Note: the PDK is modified. The flow below ran on IHP SG13G2 with a modified .lib file, in which the cells' delays, pin capacitances and power were randomly rescaled. The results are therefore not those of the original IHP SG13G2. The other PDK files (.lef, .gds, wire RC) are unchanged.

<file path="config.mk">
export PLATFORM = ihp-sg13g2
export DESIGN_NAME = byte_deserializer_flat
export DESIGN_NICKNAME = d
export VERILOG_FILES = /design/src/rtl/pcie_phy_pkg.sv /design/src/rtl/byte_deserializer_if.sv /design/src/rtl/byte_deserializer.sv /design/src/flat_wrapper.sv
export SDC_FILE = /design/constraint.sdc
export NUM_CORES = 1
export LEC_CHECK = 0
export ABC_AREA = 1
export BUFFER_PORTS_ARGS = -buffer_cell sg13g2_buf_2
export CAP_MARGIN = 25
export CORE_UTILIZATION = 60
export CTS_BUF_LIST = sg13g2_buf_8
export CTS_CLUSTER_SIZE = 8
export DETAILED_ROUTE_END_ITERATION = 8
export GPL_TIMING_DRIVEN = 0
export LIB_FILES = /design/modified/sg13g2_stdcell_typ_1p20V_25C.lib
export PLACE_DENSITY = 0.92
export SLEW_MARGIN = 5
export SYNTH_ARGS = -nofsm -noshare
export SYNTH_HDL_FRONTEND = slang
export SYNTH_SLANG_ARGS = --single-unit
</file>
<file path="constraint.sdc">
create_clock -name clk -period 2.7 [get_ports clk]
set_input_delay 0.54 -clock clk [delete_from_list [all_inputs] [get_ports clk]]
set_output_delay 0.54 -clock clk [all_outputs]
set_load 0.05 [all_outputs]
</file>
<file path="src/rtl/pcie_phy_pkg.sv">
// Shared PCIe PHY datapath definitions used by both the transmit serializer
// and the receive byte deserializer.
//   mode_t          : word-size selector carried on the lane interface
//   BYTE_W          : width of one lane byte
//   words_per_mode  : index of the last byte of a word (N-1) for a mode
package pcie_phy_pkg;

  localparam int BYTE_W = 8;

  typedef enum logic [1:0] {
    MODE_8    = 2'b00,
    MODE_16   = 2'b01,
    MODE_32   = 2'b10,
    MODE_RSVD = 2'b11
  } mode_t;

  // Last byte index of a word. The reserved mode never completes a word
  // (its bytes are dropped), so its value is irrelevant; 0 keeps it benign.
  function automatic logic [1:0] words_per_mode(input mode_t m);
    case (m)
      MODE_8:  return 2'd0;
      MODE_16: return 2'd1;
      MODE_32: return 2'd3;
      default: return 2'd0;
    endcase
  endfunction

endpackage

</file>
<file path="src/rtl/byte_deserializer_if.sv">
// Lane-side byte stream in, wide word out.
//   master : drives mode/align/in_valid/in, observes the word outputs
//   slave  : the deserializer itself
interface byte_deserializer_if #(
  parameter int BYTE_W = 8,
  parameter int OUT_W  = 32
);
  logic [1:0]        mode;
  logic              align;
  logic              in_valid;
  logic [BYTE_W-1:0] in;
  logic [OUT_W-1:0]  out;
  logic              out_valid;
  logic              busy;
  logic              mode_err;

  modport master (
    output mode, align, in_valid, in,
    input  out, out_valid, busy, mode_err
  );

  modport slave (
    input  mode, align, in_valid, in,
    output out, out_valid, busy, mode_err
  );
endinterface

</file>
<file path="src/rtl/byte_deserializer.sv">
// Receive-side byte deserializer: collects one lane byte per accepted cycle
// and reassembles 8/16/32-bit words, first byte in the low lane.
// Ports:
//   clk      : rising-edge clock
//   reset_L  : asynchronous active-low reset
//   bus      : byte_deserializer_if.slave
//              mode/align/in_valid/in in; out/out_valid/busy/mode_err out
module byte_deserializer #(
  parameter int BYTE_W = 8,
  parameter int OUT_W  = 32
) (
  input  logic                clk,
  input  logic                reset_L,
  byte_deserializer_if.slave  bus
);
  import pcie_phy_pkg::*;

  localparam int NUM_LANES = OUT_W / BYTE_W;

  // State
  logic [1:0]                        byte_idx, nxt_idx;
  mode_t                             mode_q, nxt_mode;
  logic [NUM_LANES-1:0][BYTE_W-1:0]  asm_q, nxt_asm, asm_w;
  logic [OUT_W-1:0]                  out_q, nxt_out;
  logic                              ov_q, nxt_ov;
  logic                              err_q, nxt_err;

  // Accept decode
  mode_t      mode_in;
  logic       mode_chg;
  logic       restart;
  logic [1:0] wr_idx;
  mode_t      eff_mode;

  assign mode_in  = mode_t'(bus.mode);
  assign mode_chg = (byte_idx != 2'd0) && (mode_in != mode_q);
  // A byte starts a fresh word either at a word boundary or when the mode
  // changed under a partial word (that partial is abandoned).
  assign restart  = (byte_idx == 2'd0) || (mode_in != mode_q);
  assign wr_idx   = restart ? 2'd0 : byte_idx;
  assign eff_mode = restart ? mode_in : mode_q;

  // Byte-lane write decoder: on a fresh word lane 0 takes the byte and the
  // upper lanes clear, which is what yields the zero-filled 8/16-bit words.
  for (genvar l = 0; l < NUM_LANES; l++) begin : g_lane
    localparam logic [1:0] LI = 2'(l);
    always_comb begin
      if (restart)
        asm_w[l] = (LI == 2'd0) ? bus.in : '0;
      else
        asm_w[l] = (LI == wr_idx) ? bus.in : asm_q[l];
    end
  end

  always_comb begin
    nxt_idx  = byte_idx;
    nxt_mode = mode_q;
    nxt_asm  = asm_q;
    nxt_out  = out_q;
    nxt_ov   = 1'b0;
    nxt_err  = 1'b0;
    if (bus.align) begin
      // Restart wins over everything, including a byte in the same cycle.
      nxt_idx = 2'd0;
      nxt_asm = '0;
    end else if (bus.in_valid) begin
      if (mode_in == MODE_RSVD) begin
        nxt_err = 1'b1;
        nxt_idx = 2'd0;
      end else begin
        nxt_err  = mode_chg;
        nxt_mode = eff_mode;
        nxt_asm  = asm_w;
        if (wr_idx == words_per_mode(eff_mode)) begin
          nxt_out = asm_w;
          nxt_ov  = 1'b1;
          nxt_idx = 2'd0;
        end else begin
          nxt_idx = wr_idx + 2'd1;
        end
      end
    end
  end

  always_ff @(posedge clk or negedge reset_L) begin
    if (!reset_L) begin
      byte_idx <= 2'd0;
      mode_q   <= MODE_8;
      asm_q    <= '0;
      out_q    <= '0;
      ov_q     <= 1'b0;
      err_q    <= 1'b0;
    end else begin
      byte_idx <= nxt_idx;
      mode_q   <= nxt_mode;
      asm_q    <= nxt_asm;
      out_q    <= nxt_out;
      ov_q     <= nxt_ov;
      err_q    <= nxt_err;
    end
  end

  assign bus.out       = out_q;
  assign bus.out_valid = ov_q;
  assign bus.mode_err  = err_q;
  assign bus.busy      = (byte_idx != 2'd0);

endmodule

</file>
<file path="src/flat_wrapper.sv">
// flat-port wrapper written by rule: the top's interface ports become plain ports
module byte_deserializer_flat import pcie_phy_pkg::*;
#(
  parameter int BYTE_W = 8,
  parameter int OUT_W  = 32
)
  (clk, reset_L, bus_mode, bus_align, bus_in_valid, bus_in, bus_out, bus_out_valid, bus_busy, bus_mode_err);
  byte_deserializer_if #(.BYTE_W(BYTE_W), .OUT_W(OUT_W)) bus_i ();
  input  logic clk;
  input  logic reset_L;
  input wire logic [$bits(bus_i.mode)-1:0] bus_mode;
  input wire logic [$bits(bus_i.align)-1:0] bus_align;
  input wire logic [$bits(bus_i.in_valid)-1:0] bus_in_valid;
  input wire logic [$bits(bus_i.in)-1:0] bus_in;
  output wire logic [$bits(bus_i.out)-1:0] bus_out;
  output wire logic [$bits(bus_i.out_valid)-1:0] bus_out_valid;
  output wire logic [$bits(bus_i.busy)-1:0] bus_busy;
  output wire logic [$bits(bus_i.mode_err)-1:0] bus_mode_err;
  assign bus_i.mode = bus_mode;
  assign bus_i.align = bus_align;
  assign bus_i.in_valid = bus_in_valid;
  assign bus_i.in = bus_in;
  assign bus_out = bus_i.out;
  assign bus_out_valid = bus_i.out_valid;
  assign bus_busy = bus_i.busy;
  assign bus_mode_err = bus_i.mode_err;
  byte_deserializer #(.BYTE_W(BYTE_W), .OUT_W(OUT_W)) u_core (.clk(clk), .reset_L(reset_L), .bus(bus_i));
endmodule
</file>
<file path="ihp-sg13g2_excerpts/config.mk">
# From ihp-sg13g2/config.mk (excerpt)
# A value set with ?= is a default, which the design's own settings replace.
export DONT_USE_CELLS += \
sg13g2_lgcp_1 \
sg13g2_sighold \
sg13g2_slgcp_1 \
sg13g2_dfrbp_2
export IO_PLACER_V ?= Metal2
export IO_PLACER_H ?= Metal3
export CORE_MARGIN ?= 17.5
export PLACE_DENSITY ?= 0.65
export MIN_ROUTING_LAYER    ?= Metal2
export MAX_ROUTING_LAYER    ?= Metal5
</file>
<file path="ihp-sg13g2_excerpts/tech.lef">
# From ihp-sg13g2/lef/sg13g2_tech.lef (excerpt)
LAYER Metal1
  TYPE ROUTING ;
  DIRECTION HORIZONTAL ;
  PITCH 0.42 ;
  WIDTH 0.16 ;
END Metal1
LAYER Metal2
  TYPE ROUTING ;
  DIRECTION VERTICAL ;
  PITCH 0.48 ;
  WIDTH 0.20 ;
END Metal2
LAYER Metal3
  TYPE ROUTING ;
  DIRECTION HORIZONTAL ;
  PITCH 0.42 ;
  WIDTH 0.20 ;
END Metal3
LAYER Metal4
  TYPE ROUTING ;
  DIRECTION VERTICAL ;
  PITCH 0.48 ;
  WIDTH 0.20 ;
END Metal4
LAYER Metal5
  TYPE ROUTING ;
  DIRECTION HORIZONTAL ;
  PITCH 0.42 ;
  WIDTH 0.20 ;
END Metal5
# From ihp-sg13g2/lef/sg13g2_stdcell.lef (excerpt)
SITE CoreSite
  CLASS CORE ;
  SIZE 0.48 BY 3.78 ;
END CoreSite
</file>
<file path="ihp-sg13g2_excerpts/setRC.tcl">
# From ihp-sg13g2/setRC.tcl (excerpt)
# kohm/um and pF/um, for estimates until the routed wires are extracted.
set_layer_rc -layer Metal2 -resistance 2.53519E-03 -capacitance 1.69121E-04
set_layer_rc -layer Metal3 -resistance 1.54329E-03 -capacitance 1.82832E-04
set_layer_rc -layer Metal4 -resistance 6.31424E-04 -capacitance 1.66454E-04
set_layer_rc -layer Metal5 -resistance 6.84051E-04 -capacitance 8.57431E-05
set_wire_rc -signal -resistance 2.07259E-03 -capacitance 1.73072E-04
set_wire_rc -clock -resistance 2.48603E-03 -capacitance 1.44812E-04
</file>
<file path="ihp-sg13g2_excerpts/modified/cells.lib">
/* modified .lib (not the original values) */
/* Excerpt of the modified library that the flow read. Cells: for some kinds of gate, the type with
   the most total area after synthesis of the first run. It also covers part of the worst setup path
   after layout of the first run. Some of that path's arcs have their delay table, with only the
   index points near the path's slews and loads. Of an arc's conditions, only those that set its
   delay on the path are kept. The other tables are samples, cut to their first index points.
   Everything else is left out. */
/* /design/modified/sg13g2_stdcell_typ_1p20V_25C.lib (modified) */
library (sg13g2_stdcell_typ_1p20V_25C) {
  delay_model : table_lookup;
  capacitive_load_unit (1,pf);
  leakage_power_unit : "1pW";
  time_unit : "1ns";
  voltage_unit : "1V";
  nom_voltage : 1.2;
  power_lut_template (POWER_7x7ds1) {
    variable_1 : input_transition_time;
    variable_2 : total_output_net_capacitance;
  }
  lu_table_template (TIMING_DELAY_7x7ds1) {
    variable_1 : input_net_transition;
    variable_2 : total_output_net_capacitance;
  }
  power_lut_template (passive_POWER_7x1ds1) {
    variable_1 : input_transition_time;
  }
  cell (sg13g2_a21oi_1) {
    area : 9.072;
    cell_leakage_power : 156.833;
    pin (Y) {
      direction : "output";
      function : "!((A1*A2)+B1)";
    }
    pin (A1) {
      direction : "input";
      capacitance : 0.00268239;
    }
    pin (A2) {
      direction : "input";
      capacitance : 0.00271405;
    }
    pin (B1) {
      direction : "input";
      capacitance : 0.00256168;
    }
  }
  cell (sg13g2_a21oi_2) {
    area : 14.5152;
    pin (Y) {
      direction : "output";
      function : "!((A1*A2)+B1)";
      timing () {
        related_pin : "A1";
        timing_sense : negative_unate;
        timing_type : combinational;
        cell_fall (TIMING_DELAY_7x7ds1) {
          index_1 ("0.174, 0.3294");
          index_2 ("0.001, 0.0468");
          values ( \
            "0.0709855, 0.18699", \
            "0.0914742, 0.238363" \
          );
        }
      }
    }
    pin (A1) {
      direction : "input";
      capacitance : 0.00517361;
    }
    pin (A2) {
      direction : "input";
      capacitance : 0.00541145;
    }
    pin (B1) {
      direction : "input";
      capacitance : 0.0050197;
    }
  }
  cell (sg13g2_and2_1) {
    area : 9.072;
    cell_leakage_power : 233.937;
    pin (X) {
      direction : "output";
      function : "(A*B)";
      timing () {
        related_pin : "A";
        timing_sense : positive_unate;
        timing_type : combinational;
        cell_rise (TIMING_DELAY_7x7ds1) {
          index_1 ("0.0186, 0.0966");
          index_2 ("0.001, 0.0234");
          values ( \
            "0.0576788, 0.117521", \
            "0.0856839, 0.146373" \
          );
        }
      }
    }
    pin (A) {
      direction : "input";
      capacitance : 0.00340703;
    }
    pin (B) {
      direction : "input";
      capacitance : 0.0033984;
    }
  }
  cell (sg13g2_buf_8) {
    area : 23.5872;
    cell_leakage_power : 1149.87;
    pin (X) {
      direction : "output";
      function : "A";
      timing () {
        related_pin : "A";
        timing_sense : positive_unate;
        timing_type : combinational;
        cell_rise (TIMING_DELAY_7x7ds1) {
          index_1 ("0.0966, 0.174");
          index_2 ("0.001, 0.1872");
          values ( \
            "0.0796267, 0.142541", \
            "0.100535, 0.165118" \
          );
        }
      }
    }
    pin (A) {
      direction : "input";
      capacitance : 0.0110499;
    }
  }
  cell (sg13g2_dfrbpq_1) {
    area : 48.9888;
    cell_leakage_power : 924.034;
    pin (Q) {
      direction : "output";
      function : "IQ";
      timing () {
        related_pin : "CLK";
        timing_sense : non_unate;
        timing_type : rising_edge;
        cell_rise (TIMING_DELAY_7x7ds1) {
          index_1 ("0.0186, 0.0966");
          index_2 ("0.001, 0.0234");
          values ( \
            "0.165691, 0.234849", \
            "0.205516, 0.275284" \
          );
        }
      }
    }
    pin (CLK) {
      direction : "input";
      capacitance : 0.00324053;
      internal_power () {
        rise_power (passive_POWER_7x1ds1) {
          index_1 ("0.0186, 0.0966, 0.174");
          values ( \
            "0.0145818, 0.0140719, 0.0141067" \
          );
        }
      }
    }
    pin (D) {
      direction : "input";
      capacitance : 0.00166096;
    }
    pin (RESET_B) {
      direction : "input";
      capacitance : 0.00595139;
    }
    ff (IQ,IQN) {
      clear : "RESET_B'";
      clocked_on : "CLK";
      next_state : "D";
    }
  }
  cell (sg13g2_inv_1) {
    area : 5.4432;
    cell_leakage_power : 113.406;
    pin (Y) {
      direction : "output";
      function : "!(A)";
    }
    pin (A) {
      direction : "input";
      capacitance : 0.00378503;
    }
  }
  cell (sg13g2_inv_2) {
    area : 7.2576;
    pin (Y) {
      direction : "output";
      function : "!(A)";
      timing () {
        related_pin : "A";
        timing_sense : negative_unate;
        timing_type : combinational;
        cell_fall (TIMING_DELAY_7x7ds1) {
          index_1 ("0.0186, 0.0966, 0.174");
          index_2 ("0.001, 0.0468");
          values ( \
            "0.0231858, 0.0960336", \
            "0.0458523, 0.157114", \
            "0.0575693, 0.202595" \
          );
        }
      }
    }
    pin (A) {
      direction : "input";
      capacitance : 0.00749084;
    }
  }
  cell (sg13g2_nand2_1) {
    area : 7.2576;
    cell_leakage_power : 91.8075;
    pin (Y) {
      direction : "output";
      function : "!(A*B)";
      timing () {
        related_pin : "A";
        timing_sense : negative_unate;
        timing_type : combinational;
        cell_rise (TIMING_DELAY_7x7ds1) {
          index_1 ("0.0186, 0.0966, 0.174");
          index_2 ("0.001, 0.0234");
          values ( \
            "0.0281703, 0.107707", \
            "0.0541949, 0.160596", \
            "0.0671823, 0.202502" \
          );
        }
      }
      internal_power () {
        related_pin : "B";
        rise_power (POWER_7x7ds1) {
          index_1 ("0.0186, 0.0966");
          index_2 ("0.001, 0.0234");
          values ( \
            "0.00235932, 0.00253777", \
            "0.00217481, 0.00237313" \
          );
        }
      }
    }
    pin (A) {
      direction : "input";
      capacitance : 0.00320338;
    }
    pin (B) {
      direction : "input";
      capacitance : 0.00330571;
    }
  }
  cell (sg13g2_nor2_1) {
    area : 7.2576;
    cell_leakage_power : 129.361;
    pin (Y) {
      direction : "output";
      function : "!(A+B)";
    }
    pin (A) {
      direction : "input";
      capacitance : 0.00343597;
    }
    pin (B) {
      direction : "input";
      capacitance : 0.00329854;
    }
  }
  cell (sg13g2_nor2b_2) {
    area : 12.7008;
    pin (Y) {
      direction : "output";
      function : "!(A+!B_N)";
      timing () {
        related_pin : "A";
        timing_sense : negative_unate;
        timing_type : combinational;
        cell_rise (TIMING_DELAY_7x7ds1) {
          index_1 ("0.0186, 0.0966, 0.174, 0.3294");
          index_2 ("0.001, 0.0468");
          values ( \
            "0.0307219, 0.166918", \
            "0.0513053, 0.202243", \
            "0.0617032, 0.235822", \
            "0.0761514, 0.293664" \
          );
        }
      }
    }
    pin (A) {
      direction : "input";
      capacitance : 0.00640896;
    }
    pin (B_N) {
      direction : "input";
      capacitance : 0.00302893;
    }
  }
  cell (sg13g2_o21ai_1) {
    area : 9.072;
    cell_leakage_power : 245.682;
    pin (Y) {
      direction : "output";
      function : "!((A1+A2)*B1)";
      timing () {
        related_pin : "A2";
        timing_sense : negative_unate;
        timing_type : combinational;
        cell_fall (TIMING_DELAY_7x7ds1) {
          index_1 ("0.0186, 0.0966, 0.174, 0.3294");
          index_2 ("0.001, 0.0234, 0.039");
          values ( \
            "0.0287054, 0.0975813, 0.144438", \
            "0.0456729, 0.123181, 0.170643", \
            "0.054948, 0.144286, 0.193997", \
            "0.0659203, 0.178273, 0.233969" \
          );
        }
      }
      internal_power () {
        related_pin : "B1";
        rise_power (POWER_7x7ds1) {
          index_1 ("0.0186, 0.0966");
          index_2 ("0.001, 0.0234, 0.039");
          values ( \
            "0.00226124, 0.00294696, 0.00293678", \
            "0.00205646, 0.00263182, 0.00268385" \
          );
        }
      }
    }
    pin (A1) {
      direction : "input";
      capacitance : 0.00377614;
    }
    pin (A2) {
      direction : "input";
      capacitance : 0.00374147;
    }
    pin (B1) {
      direction : "input";
      capacitance : 0.00359479;
    }
  }
  cell (sg13g2_xnor2_1) {
    area : 14.5152;
    cell_leakage_power : 223.982;
    pin (Y) {
      direction : "output";
      function : "!(A^B)";
      timing () {
        related_pin : "A";
        timing_sense : positive_unate;
        timing_type : combinational;
        when : "B";
        cell_rise (TIMING_DELAY_7x7ds1) {
          index_1 ("0.0186, 0.0966");
          index_2 ("0.001, 0.0234");
          values ( \
            "0.073654, 0.142312", \
            "0.104949, 0.174602" \
          );
        }
      }
    }
    pin (A) {
      direction : "input";
      capacitance : 0.00736454;
    }
    pin (B) {
      direction : "input";
      capacitance : 0.00666569;
    }
  }
}
</file>
# results with the modified .lib
## The excerpt's cells in the synthesized netlist of the first run

Cells by type:

| cell type | number | area of all instances (um2) |
|---|---|---|
| dfrbpq_1 | 70 | 3429.2 |
| o21ai_1 | 139 | 1261.0 |
| nand2_1 | 47 | 341.1 |
| buf_8 | 11 | 259.5 |
| a21oi_1 | 24 | 217.7 |
| inv_1 | 26 | 141.5 |
| nor2_1 | 9 | 65.3 |
| a21oi_2 | 3 | 43.5 |
| and2_1 | 2 | 18.1 |
| xnor2_1 | 1 | 14.5 |
| nor2b_2 | 1 | 12.7 |
| inv_2 | 1 | 7.3 |
| types not in the excerpt (7) | 23 | 215.9 |
| total | 357 | 6027.4 |

## Cell delays on the worst setup path of the routed design of the first run

With extracted wires. A load is pins plus wire; the timer also models wire resistance, so a delay can differ from the table's value at that load.

| start of the path | value |
|---|---|
| path type | input to register |
| input arrival | 0.5400 ns |

Arc by arc:

| cell type | arc | transitions | wire delay to the input (ns) | input transition (ns) | load capacitance (pF) | cell delay (ns) | output arrival (ns) |
|---|---|---|---|---|---|---|---|
| buf_2 | A to X | rise to rise | 0.0000 | 0.0001 | 0.0296 | 0.0770 | 0.6170 |
| xnor2_1 | A to Y | rise to rise | 0.0004 | 0.0587 | 0.0044 | 0.1001 | 0.7175 |
| o21ai_1 | B1 to Y | rise to fall | 0.0000 | 0.0726 | 0.0210 | 0.1028 | 0.8203 |
| nor2b_2 | A to Y | fall to rise | 0.0004 | 0.1016 | 0.0271 | 0.1388 | 0.9594 |
| inv_2 | A to Y | rise to fall | 0.0002 | 0.1347 | 0.0303 | 0.1330 | 1.0926 |
| nor2_2 | B to Y | fall to rise | 0.0004 | 0.1035 | 0.0356 | 0.1724 | 1.2654 |
| buf_8 | A to X | rise to rise | 0.0002 | 0.1664 | 0.0124 | 0.1024 | 1.3681 |
| buf_1 | A to X | rise to rise | 0.0000 | 0.0230 | 0.0495 | 0.1612 | 1.5293 |
| a21oi_2 | A1 to Y | rise to fall | 0.0007 | 0.1753 | 0.0042 | 0.0794 | 1.6094 |
| o21ai_1 | B1 to Y | fall to rise | 0.0000 | 0.0516 | 0.0137 | 0.0621 | 1.6716 |
| o21ai_1 | A2 to Y | rise to fall | 0.0000 | 0.1268 | 0.0055 | 0.0659 | 1.7375 |

| at the end point | value |
|---|---|
| data arrival time | 1.7376 ns |
| required time | 2.7766 ns |
| setup slack | 1.0391 ns |

# results with the modified .lib
==> metrics.yaml, run 1 <==
power_and_ir_drop:
  cellLeakagePower_uw: 0.405
  intPower_uw: 2610
  vdd_drop_max_uv: 3560
  p_per_area_mw_per_mm2: 441
  p_sw_share_pct: 17.5
  seqPwrFrac_pct: 62.3
  p_comb_share_pct: 9.4
  switching_power_uw: 556
  fin_total_pwr_uw: 3170
  clkPwrFrac_pct: 28.3
worst_setup_path:
  r2r_start: "u_core.byte_idx[1]$_DFFE_PN0P_"
  slowest_delay_ns: 0.17
  arrival_ns: 1.74
  critical_path_class: "in -> reg"
  reg2regPathDepth: 7
  crit_path_start_kind: "primary input"
  startpoint: "bus_mode[1]"
  crit_fanout: 8
  crit_slowest_cell: "nor2_2"
  r2r_slack_ns: 1.20
  cp.required_ns: 2.78
  cp_cell_sequence: "buf_2, xnor2_1, o21ai_1, nor2b_2, inv_2, nor2_2, buf_8, buf_1, a21oi_2, o21ai_1, o21ai_1"
  r2r_end: "u_core.asm_q[18]$_DFFE_PN0P_"
  cp_common_cell: "o21ai_1"
  end_kind: "flop"
outcome:
  violations: "max-fanout violations"
  status: "complete, but fails checks"
timing:
  rsz0062_at_grt: "no"
  tns_ns: 0
  drv_fanout: 1
  tightest_slew_ns: 0.272
  setup_viol: 0
  max_freq_ghz: 0.602
  fin_skew_ns: 0.00669
  fin_crit_sh_pct: 61.5
  worst_slack_ns: 1.04
  hold_viol_final: 0
  drv_slew: 0
  period_minus_slack_ns: 1.66
  slew_headroom_pct: 89.2
logic_synthesis:
  syn_inst: 357
  synth_common_cells: "o21ai_1 (139), dfrbpq_1 (70), nand2_1 (47)"
  ys_types: 19
  synth_top_area_share_pct: 56.9
  synth_xor_xnor_area_share_pct: 0.241
  synth_fp_nets: 371
  synth_area_mm2: 0.00603
  synthFlopType: "dfrbpq_1"
  synth_area_leader_cell: "dfrbpq_1"
  yosysSeqAreaShare_pct: 56.9
  ys_ff_latch: 70
  synth-simple-area-share_pct: 8.46
  yosysWarnings: 1
  avgSynthCellArea_um2: 16.9
  yosys-top-cells-area: "dfrbpq_1 (57%), o21ai_1 (21%), nand2_1 (5.7%)"
  yosysMostFrequentCell: "o21ai_1"
  synth_comb_area_leader: "compound AO/OA/AOI/OAI gates"
  synthMuxAreaShare_pct: 0
  synth_compound_area_share_pct: 25.4
floorplanning:
  ios: 49
  rows: 26
  tap_cells: 0
  die_w_um: 135
  fp.dieArea_mm2: 0.0183
  start_util_pct: 61.4
  coreArea_mm2: 0.00981
  dieHeight_um: 135
job:
  cap_violations: 0
cts:
  clock_sinks: 70
  numCtsBuffers: 17
  cts_tree: "done"
  cts_hold_buf: 0
  cts_resized: 0
  clk_root_buffer_cell: "buf_8"
  cts_setup_buffers: 0
  clk_latency_ns: 0.21
  cts_max_path_buffers: 2
  htreeDepth: 4
  clk_pin_slew_ns: 0.02
hold_path:
  whs_endpoint: "u_core.bus.out[5]$_DFFE_PN0P_"
  hold_start: "u_core.bus.out[5]$_DFFE_PN0P_"
  worstHoldPathType: "reg -> reg"
  hold_depth: 2
cells_and_area:
  diodes: 0
  nFillCells: 451
  layout-drive-gt1-share_pct: 19.9
  finalNonFillerCells: 468
  nNetsFinal: 474
  areaGrowthSynthToFinish_pct: 19.1
global_routing:
  grtUsageTotal_pct: 10.6
  grt_first_pass_wirelength_um: 20900
  gr-total-overflow: 0
  grt_max_degree: 17
  antenna_found_initial: 0
  grt_pass1_vias: 3093
placement:
  port_buffers: 48
  dp_slack_ns: 0.857
  finalWeightedCongestion: 0.503
  dp_hpwl_um: 9960
  dp.cells: 439
routing:
  vias_per_cell: 6.58
  drc: 0
  num_vias: 3081
  drtPass1Iterations: 4
  drtIter0Drc: 294
  wl_um: 13300
  drt-wirelength-per-cell_um: 28.5
  ant_nets: 0
==> power groups by stage <==
stage / combinational [uW] / clock, uW / sequential [uW]
3_3_place_gp: 270 / 0 / 1990
6_report: 298 / 896 / 1980
4_1_cts: 296 / 903 / 1980
5_1_grt: 318 / 949 / 1980
2_1_floorplan: 119 / 0 / 2050
3_5_place_dp: 294 / 0 / 1990
==> worst max-delay path by stage <==
stage / slack (ns) / endpoint
after floorplan: 1.26 / u_core.bus.out[0]$_DFFE_PN0P_
after global placement: 1.06 / u_core.bus.out[28]$_DFFE_PN0P_
after detailed placement: 0.86 / u_core.asm_q[28]$_DFFE_PN0P_
after CTS: 1.07 / u_core.asm_q[28]$_DFFE_PN0P_
after global routing: 0.93 / u_core.bus.out[13]$_DFFE_PN0P_
final: 1.04 / u_core.asm_q[28]$_DFFE_PN0P_
==> critical path, delay by kind of cell <==
kind / cells / cell delay, ns
compound gates: 4 / 0.31
buf+inv: 4 / 0.47
simple gates: 2 / 0.31
xor+xnor: 1 / 0.10
==> layout by cell type, fill, tap and decap left out <==
master    instances
a21oi_1          24
a21oi_2           3
a22oi_1           1
and2_1            2
buf_1            44
buf_2            53
buf_4             2
buf_8            28
dfrbpq_1         70
inv_1            36
inv_2             1
nand2_1          47
nor2_1            9
nor2_2            5
nor2b_1           1
nor2b_2           1
nor3_1            1
o21ai_1         139
xnor2_1           1
==> final cells by class <==
class | count | area [um^2] | share of cell area [%]
Sequential cell | 70 | 3430 | 47.8
Multi-Input combinational cell | 234 | 2060 | 28.7
Timing Repair Buffer | 84 | 697 | 9.70
Clock buffer | 17 | 401 | 5.59
Buffer | 26 | 392 | 5.46
Inverter | 27 | 149 | 2.07
Clock inverter | 10 | 54.4 | 0.758
==> through the flow <==
step                util [%]  instance area, um^2  hold slack (ns)
global route            73.2                 7180            0.296
floorplan                  -                 6030            0.286
CTS                     73.0                 7170            0.285
detailed placement      68.4                 6710            0.276
global placement        65.9                 6460            0.274
finish                  73.2                 7180            0.284
==> registers in the layout (all words and copies together), names as in the netlist <==
name / count
u_core.bus.out: 32
u_core.asm_q: 32
u_core.byte_idx: 2
u_core.mode_q: 2
u_core.bus.out_valid: 1
u_core.bus.mode_err: 1
==> layer usage <==
layer	GRT usage (%)	vias to the layer above	wire, um
Metal1	-	1487	-
Metal2	27.8	1434	6620
Metal3	15.4	158	5640
Metal4	0.698	2	1070
Metal5	0	-	12
==> cells by family after synthesis <==
family / Yosys count
compound gates: 167
simple gates: 66
flops: 70
xor+xnor: 1
buf+inv: 53
No activity file was read; power rests on OpenSTA's default activity.
==> inputs of run 2 (changes only) <==
- CORE_UTILIZATION: 60 -> 53
- PLACE_DENSITY: 0.92 -> 0.87
- clock period: 2.7 -> 1.5 ns (I/O delays scaled with it)
# results with the modified .lib
==> metrics.yaml, run 2 (synthesized netlist as in run 1, its figures left out) <==
global_routing:
  grt_max_degree: 17  # unchanged
  grt_pass1_vias: 3121  # was 3093
  grt_first_pass_wirelength_um: 20800  # was 20900 um
  grtUsageTotal_pct: 9.32  # was 10.6%
  antenna_found_initial: 0  # unchanged
  gr-total-overflow: 0  # unchanged
timing:
  drv_slew: 0  # unchanged
  period_minus_slack_ns: 1.41
  tightest_slew_ns: 0.243  # was 0.272 ns
  hold_viol_final: 0  # unchanged
  worst_slack_ns: 0.0936  # was 1.04 ns
  fin_skew_ns: 0.00397  # was 0.00669 ns
  max_freq_ghz: 0.711
  slew_headroom_pct: 90.3  # was 89.2%
  setup_viol: 0  # unchanged
  fin_crit_sh_pct: 93.8
  rsz0062_at_grt: "no"  # unchanged
  drv_fanout: 1  # unchanged
routing:
  wl_um: 13100  # was 13300 um
  wl_metal3_um: 5470  # was 5640 um
  drc: 0  # unchanged
  drtPass1Iterations: 4  # unchanged
  drt-metal2-wl_um: 6570  # was 6620 um
  drt-wirelength-per-cell_um: 27.8  # was 28.5 um
  drtIter0Drc: 252  # was 294
  route.metal4.wl_um: 1050  # was 1070 um
  vias_per_cell: 6.55  # was 6.58
  num_vias: 3092  # was 3081
  ant_nets: 0  # unchanged
worst_setup_path:
  cp_cell_sequence: "and2_1, o21ai_1, nor2b_2, buf_2, inv_4, nor2_2, o21ai_1, buf_4, buf_8, buf_1, o21ai_1, o21ai_1"  # was buf_2, xnor2_1, o21ai_1, nor2b_2, inv_2, nor2_2, buf_8, buf_1, a21oi_2, o21ai_1, o21ai_1
  cp.required_ns: 1.57  # was 2.78 ns
  reg2regPathDepth: 12  # was 7
  slowest_delay_ns: 0.20  # was 0.17 ns
  r2r_slack_ns: 0.09  # was 1.20 ns
  r2r_end: "u_core.bus.out[6]$_DFFE_PN0P_"  # was u_core.asm_q[18]$_DFFE_PN0P_
  end_kind: "flop"  # unchanged
  cp_common_cell: "o21ai_1"  # unchanged
  cp_num_buf_inv: 5  # was 4
  critPathTopFamily: "buffers and inverters"  # unchanged
  cp.depth: 12  # was 11
  crit_slowest_cell: "dfrbpq_1"  # was nor2_2
  endpoint: "u_core.bus.out[6]$_DFFE_PN0P_"  # was u_core.asm_q[28]$_DFFE_PN0P_
  r2r_start: "u_core.mode_q[0]$_DFFE_PN0P_"  # was u_core.byte_idx[1]$_DFFE_PN0P_
  arrival_ns: 1.48  # was 1.74 ns
  startpoint: "u_core.mode_q[0]$_DFFE_PN0P_"  # was bus_mode[1]
  crit_fanout: 8  # unchanged
  crit_path_start_kind: "flop"  # was primary input
  critical_path_class: "reg -> reg"  # was in -> reg
cells_and_area:
  layout-drive-gt1-share_pct: 20.8  # was 19.9%
  final_common_cell: "o21ai_1"  # unchanged
  stdcell_area_mm2: 0.00723  # was 0.00718 mm^2
  fin_util_pct: 66.8  # was 73.2%
  layout.cells.most_common_list: "o21ai_1 (139), dfrbpq_1 (70), buf_2 (55)"  # was o21ai_1 (139), dfrbpq_1 (70), buf_2 (53)
  diodes: 0  # unchanged
  areaGrowthSynthToFinish_pct: 19.9  # was 19.1%
  nNetsFinal: 478  # was 474
floorplanning:
  rows: 27  # was 26
  fp.dieArea_mm2: 0.0201  # was 0.0183 mm^2
  ios: 49  # unchanged
  tap_cells: 0  # unchanged
  die_w_um: 142  # was 135 um
  coreArea_mm2: 0.0108  # was 0.00981 mm^2
  start_util_pct: 55.7  # was 61.4%
  dieHeight_um: 142  # was 135 um
cts:
  cts_tree: "done"  # unchanged
  clock_sinks: 70  # unchanged
  htreeDepth: 4  # unchanged
  clk_pin_slew_ns: 0.03  # was 0.02 ns
  clk_latency_ns: 0.20  # was 0.21 ns
  cts_max_path_buffers: 2  # unchanged
  numCtsBuffers: 17  # unchanged
  clk_root_buffer_cell: "buf_8"  # unchanged
placement:
  finalWeightedCongestion: 0.499  # was 0.503
  place_area_mm2: 0.00672  # was 0.00671 mm^2
  dp_slack_ns: -0.157  # was 0.857 ns
  dp_hpwl_um: 10100  # was 9960 um
  port_buffers: 48  # unchanged
power_and_ir_drop:
  vdd_drop_max_uv: 7890  # was 3560 uV
  p_per_area_mw_per_mm2: 789  # was 441 mW/mm^2
  cellLeakagePower_uw: 0.538  # was 0.405 uW
  fin_total_pwr_uw: 5700  # was 3170 uW
outcome:
  violations: "max-fanout violations"  # unchanged
  status: "complete, but fails checks"  # unchanged
job:
  cap_violations: 0  # unchanged
hold_path:
  worstHoldPathType: "reg -> reg"  # unchanged
  hold_depth: 2  # unchanged
run 2: cell count changes in the layout (fill, tap and decap cells not counted):
cell    delta
inv_1      -1
nor2_2     +1
inv_4      +1
buf_4      +1
nor2_1     -1
buf_1      +1
buf_2      +2
run 2: worst register-to-register path: cells and delay by family (launching register included):
family / cells / stage delay (ns)
buf+inv: 5 / 0.50
compound gates: 4 / 0.36
simple gates: 3 / 0.20
flops: 1 / 0.20
run 2: worst min path at each step:
| stage | start | endpoint | slack (ns) |
|---|---|---|---|
| after floorplan | u_core.asm_q[10]$_DFFE_PN0P_ | u_core.asm_q[10]$_DFFE_PN0P_ | 0.29 |
| after global placement | u_core.bus.out[13]$_DFFE_PN0P_ | u_core.bus.out[13]$_DFFE_PN0P_ | 0.28 |
| after detailed placement | u_core.bus.out[26]$_DFFE_PN0P_ | u_core.bus.out[26]$_DFFE_PN0P_ | 0.28 |
| after CTS | u_core.bus.out[18]$_DFFE_PN0P_ | u_core.bus.out[18]$_DFFE_PN0P_ | 0.29 |
| after global routing | u_core.bus.out[7]$_DFFE_PN0P_ | u_core.bus.out[7]$_DFFE_PN0P_ | 0.30 |
| final | u_core.bus.out[18]$_DFFE_PN0P_ | u_core.bus.out[18]$_DFFE_PN0P_ | 0.29 |
run 2: repair_timing:
action / in CTS / in global routing
gates resized for setup: 0 / 4
setup buffers: 0 / 4
setup endpoints to repair: 0 / 37
endpoints found under the hold margin: 0 / 0
hold buffers: 0 / 0
run 2: area by class of cell:
cell class | count | area, um^2
inverters | 27 | 154
repair buffers | 88 | 735
clock buffers | 17 | 401
multi-input cells | 234 | 2060
clock inverters | 10 | 54.4
flip-flops and latches | 70 | 3430
fillers | 512 | 3600
plain buffers | 26 | 394
run 2: per-stage QoR:
step,hold WS [ns],setup TNS (ns),std cells
after global placement,0.275,0,405
after detailed placement,0.277,-3.79,441
after floorplan,0.286,0,357
after global routing,0.296,0,472
final,0.286,0,472
after CTS,0.286,0,468
run 2: power by group:
part / switching (uW) / internal [uW]
logic: 363 / 179
registers: 37.9 / 3520
clock network: 595 / 1010
run 2: routing by layer:
metal	part of all wire (%)	vias up	GRT usage (%)
Metal4	8.0	7	0.674
Metal1	-	1498	-
Metal3	42	163	13.8
Metal2	50	1424	24.1
Metal5	0.44	-	0
==> inputs of run 3 (changes only) <==
==> constraint.sdc (replaced) <==
create_clock -name clk -period 1.5 [get_ports clk]
set_input_delay 0.375 -clock clk [delete_from_list [all_inputs] [get_ports clk]]
set_output_delay 0.375 -clock clk [all_outputs]
set_load 0.05 [all_outputs]
# results with the modified .lib
==> metrics.yaml, run 3 (synthesized netlist as in run 1, its figures left out) <==
cts:
  cts_tree: "done"  # unchanged
  cts_max_path_buffers: 2  # unchanged
  clk_latency_ns: 0.21  # was 0.20 ns
  clk_pin_slew_ns: 0.03  # about the same
  htreeDepth: 4  # unchanged
  numCtsBuffers: 17  # unchanged
  clock_sinks: 70  # unchanged
  cts_hold_buf: 0  # unchanged
  clk_root_buffer_cell: "buf_8"  # unchanged
floorplanning:
  ios: 49  # unchanged
  coreArea_mm2: 0.0108  # unchanged
  die_w_um: 142  # unchanged
  fp.dieArea_mm2: 0.0201  # unchanged
  start_util_pct: 55.7  # unchanged
  rows: 27  # unchanged
  tap_cells: 0  # unchanged
  dieHeight_um: 142  # unchanged
placement:
  dp_slack_ns: -0.232  # was -0.157 ns
  port_buffers: 48  # unchanged
  finalWeightedCongestion: 0.499  # unchanged
  dp_hpwl_um: 10100  # unchanged
power_and_ir_drop:
  vdd_drop_max_uv: 7880  # was 7890 uV
  cellLeakagePower_uw: 0.538  # about the same
  p_per_area_mw_per_mm2: 789  # about the same
outcome:
  violations: "max-fanout violations"  # unchanged
  status: "complete, but fails checks"  # unchanged
routing:
  drtPass1Iterations: 4  # unchanged
  num_vias: 3113  # was 3092
  drc: 0  # unchanged
  drt-wirelength-per-cell_um: 27.8  # about the same
  drtIter0Drc: 248  # was 252
  vias_per_cell: 6.60  # was 6.55
  wl_um: 13100  # about the same
  ant_nets: 0  # unchanged
global_routing:
  gr-total-overflow: 0  # unchanged
  grt_first_pass_wirelength_um: 20800  # unchanged
  grt_max_degree: 17  # unchanged
  grtUsageTotal_pct: 9.32  # unchanged
  grt_pass1_vias: 3121  # unchanged
  antenna_found_initial: 0  # unchanged
timing:
  setup_viol: 0  # unchanged
  tightest_slew_ns: 0.254  # was 0.243 ns
  fin_skew_ns: 0.00674  # was 0.00397 ns
  period_minus_slack_ns: 1.46  # was 1.41 ns
  worst_slack_ns: 0.0377  # was 0.0936 ns
  fin_crit_sh_pct: 97.5  # was 93.8%
  drv_slew: 0  # unchanged
  tns_ns: 0  # unchanged
  drv_fanout: 1  # unchanged
  hold_viol_final: 0  # unchanged
  max_freq_ghz: 0.684  # was 0.711 GHz
  slew_headroom_pct: 89.9  # was 90.3%
cells_and_area:
  areaGrowthSynthToFinish_pct: 20.0  # was 19.9%
  diodes: 0  # unchanged
  multi_input_area_mm2: 0.00206  # unchanged
  final_common_cell: "o21ai_1"  # unchanged
  nFillCells: 511  # was 512
  nNetsFinal: 478  # unchanged
  layout-drive-gt1-share_pct: 21.0  # was 20.8%
  register_area_mm2: 0.00343  # unchanged
  layout.cells.most_common_list: "o21ai_1 (139), dfrbpq_1 (70), buf_2 (56)"  # was o21ai_1 (139), dfrbpq_1 (70), buf_2 (55)
job:
  cap_violations: 0  # unchanged
worst_setup_path:
  reg2regPathDepth: 12  # unchanged
  r2r_start: "u_core.mode_q[0]$_DFFE_PN0P_"  # unchanged
  r2r_slack_ns: 0.09  # about the same
  r2r_end: "u_core.bus.out[17]$_DFFE_PN0P_"  # was u_core.bus.out[6]$_DFFE_PN0P_
  cp.required_ns: 1.57  # about the same
  end_kind: "flop"  # unchanged
  critical_path_class: "in -> reg"  # was reg -> reg
  crit_fanout: 8  # unchanged
  startpoint: "bus_mode[0]"  # was u_core.mode_q[0]$_DFFE_PN0P_
  endpoint: "u_core.bus.out[17]$_DFFE_PN0P_"  # was u_core.bus.out[6]$_DFFE_PN0P_
  crit_path_start_kind: "primary input"  # was flop
  arrival_ns: 1.53  # was 1.48 ns
hold_path:
  worstHoldPathType: "reg -> reg"  # unchanged
[run 3: changes by cell type in the layout (fill, tap and decap cells not counted)]
cell | before | now
buf_1 | 45 | 44
buf_2 | 55 | 56
[run 3: how the worst min path moves through the flow]
stage                                         startpoint                        endpoint  slack, ns  cells past startpoint
after floorplan             u_core.asm_q[10]$_DFFE_PN0P_    u_core.asm_q[10]$_DFFE_PN0P_       0.29                      2
after global routing       u_core.bus.out[7]$_DFFE_PN0P_   u_core.bus.out[7]$_DFFE_PN0P_       0.30                      2
after CTS                 u_core.bus.out[18]$_DFFE_PN0P_  u_core.bus.out[18]$_DFFE_PN0P_       0.29                      2
final                     u_core.bus.out[18]$_DFFE_PN0P_  u_core.bus.out[18]$_DFFE_PN0P_       0.29                      2
after global placement    u_core.bus.out[13]$_DFFE_PN0P_  u_core.bus.out[13]$_DFFE_PN0P_       0.28                      2
after detailed placement  u_core.bus.out[26]$_DFFE_PN0P_  u_core.bus.out[26]$_DFFE_PN0P_       0.28                      2
[run 3: what timing repair did]
item                       4_1_cts  5_1_grt
setup buffers                    0        4
resized for setup                1        4
pin swaps                        0        2
setup endpoints to repair        8       38
[run 3: worst max-delay path, cell delays in order]
cell and delay, ns:
buf_2 0.08, and2_1 0.07, o21ai_1 0.19, nor2b_2 0.08, buf_2 0.10, inv_4 0.06
nor2_2 0.05, o21ai_1 0.07, buf_4 0.12, buf_8 0.07, buf_1 0.15, o21ai_1 0.07
o21ai_1 0.04
[run 3: routing by layer]
| layer | GRT usage (%) | vias up | wire [um] | share of wire, % |
|---|---|---|---|---|
| Metal1 | - | 1497 | - | - |
| Metal2 | 24.1 | 1445 | 6610 | 50 |
| Metal3 | 13.8 | 163 | 5510 | 42 |
| Metal4 | 0.674 | 8 | 972 | 7.4 |
| Metal5 | 0 | - | 47 | 0.36 |
[run 3: power by group]
part           total, uW  internal [uW]  switching (uW)
registers           3550           3520            38.4
logic                543            179             364
clock network       1600           1010             595
total               5700           4700             996
[run 3: stage by stage]
stage | total power (uW) | instances | hold slack [ns] | area, um^2 | util (%)
2_1_floorplan | 3910 | 357 | 0.286 | 6030 | -
3_5_place_dp | 4120 | 441 | 0.277 | 6720 | 62.1
4_1_cts | 5710 | 468 | 0.286 | 7180 | 66.3
3_3_place_gp | 4070 | 405 | 0.275 | 6460 | 59.7
6_report | 5700 | 472 | 0.286 | 7230 | 66.8
5_1_grt | 5840 | 472 | 0.296 | 7230 | 66.8
[run 3: cell type report]
| type | instances | share of cell area [%] |
|---|---|---|
| timing repair buffer | 88 | 10.2 |
| clock inverter | 10 | 0.753 |
| clock buffer | 17 | 5.55 |
| inverter | 27 | 2.13 |
| buffer | 26 | 5.45 |
| sequential | 70 | 47.4 |
| multi-input combinational | 234 | 28.5 |
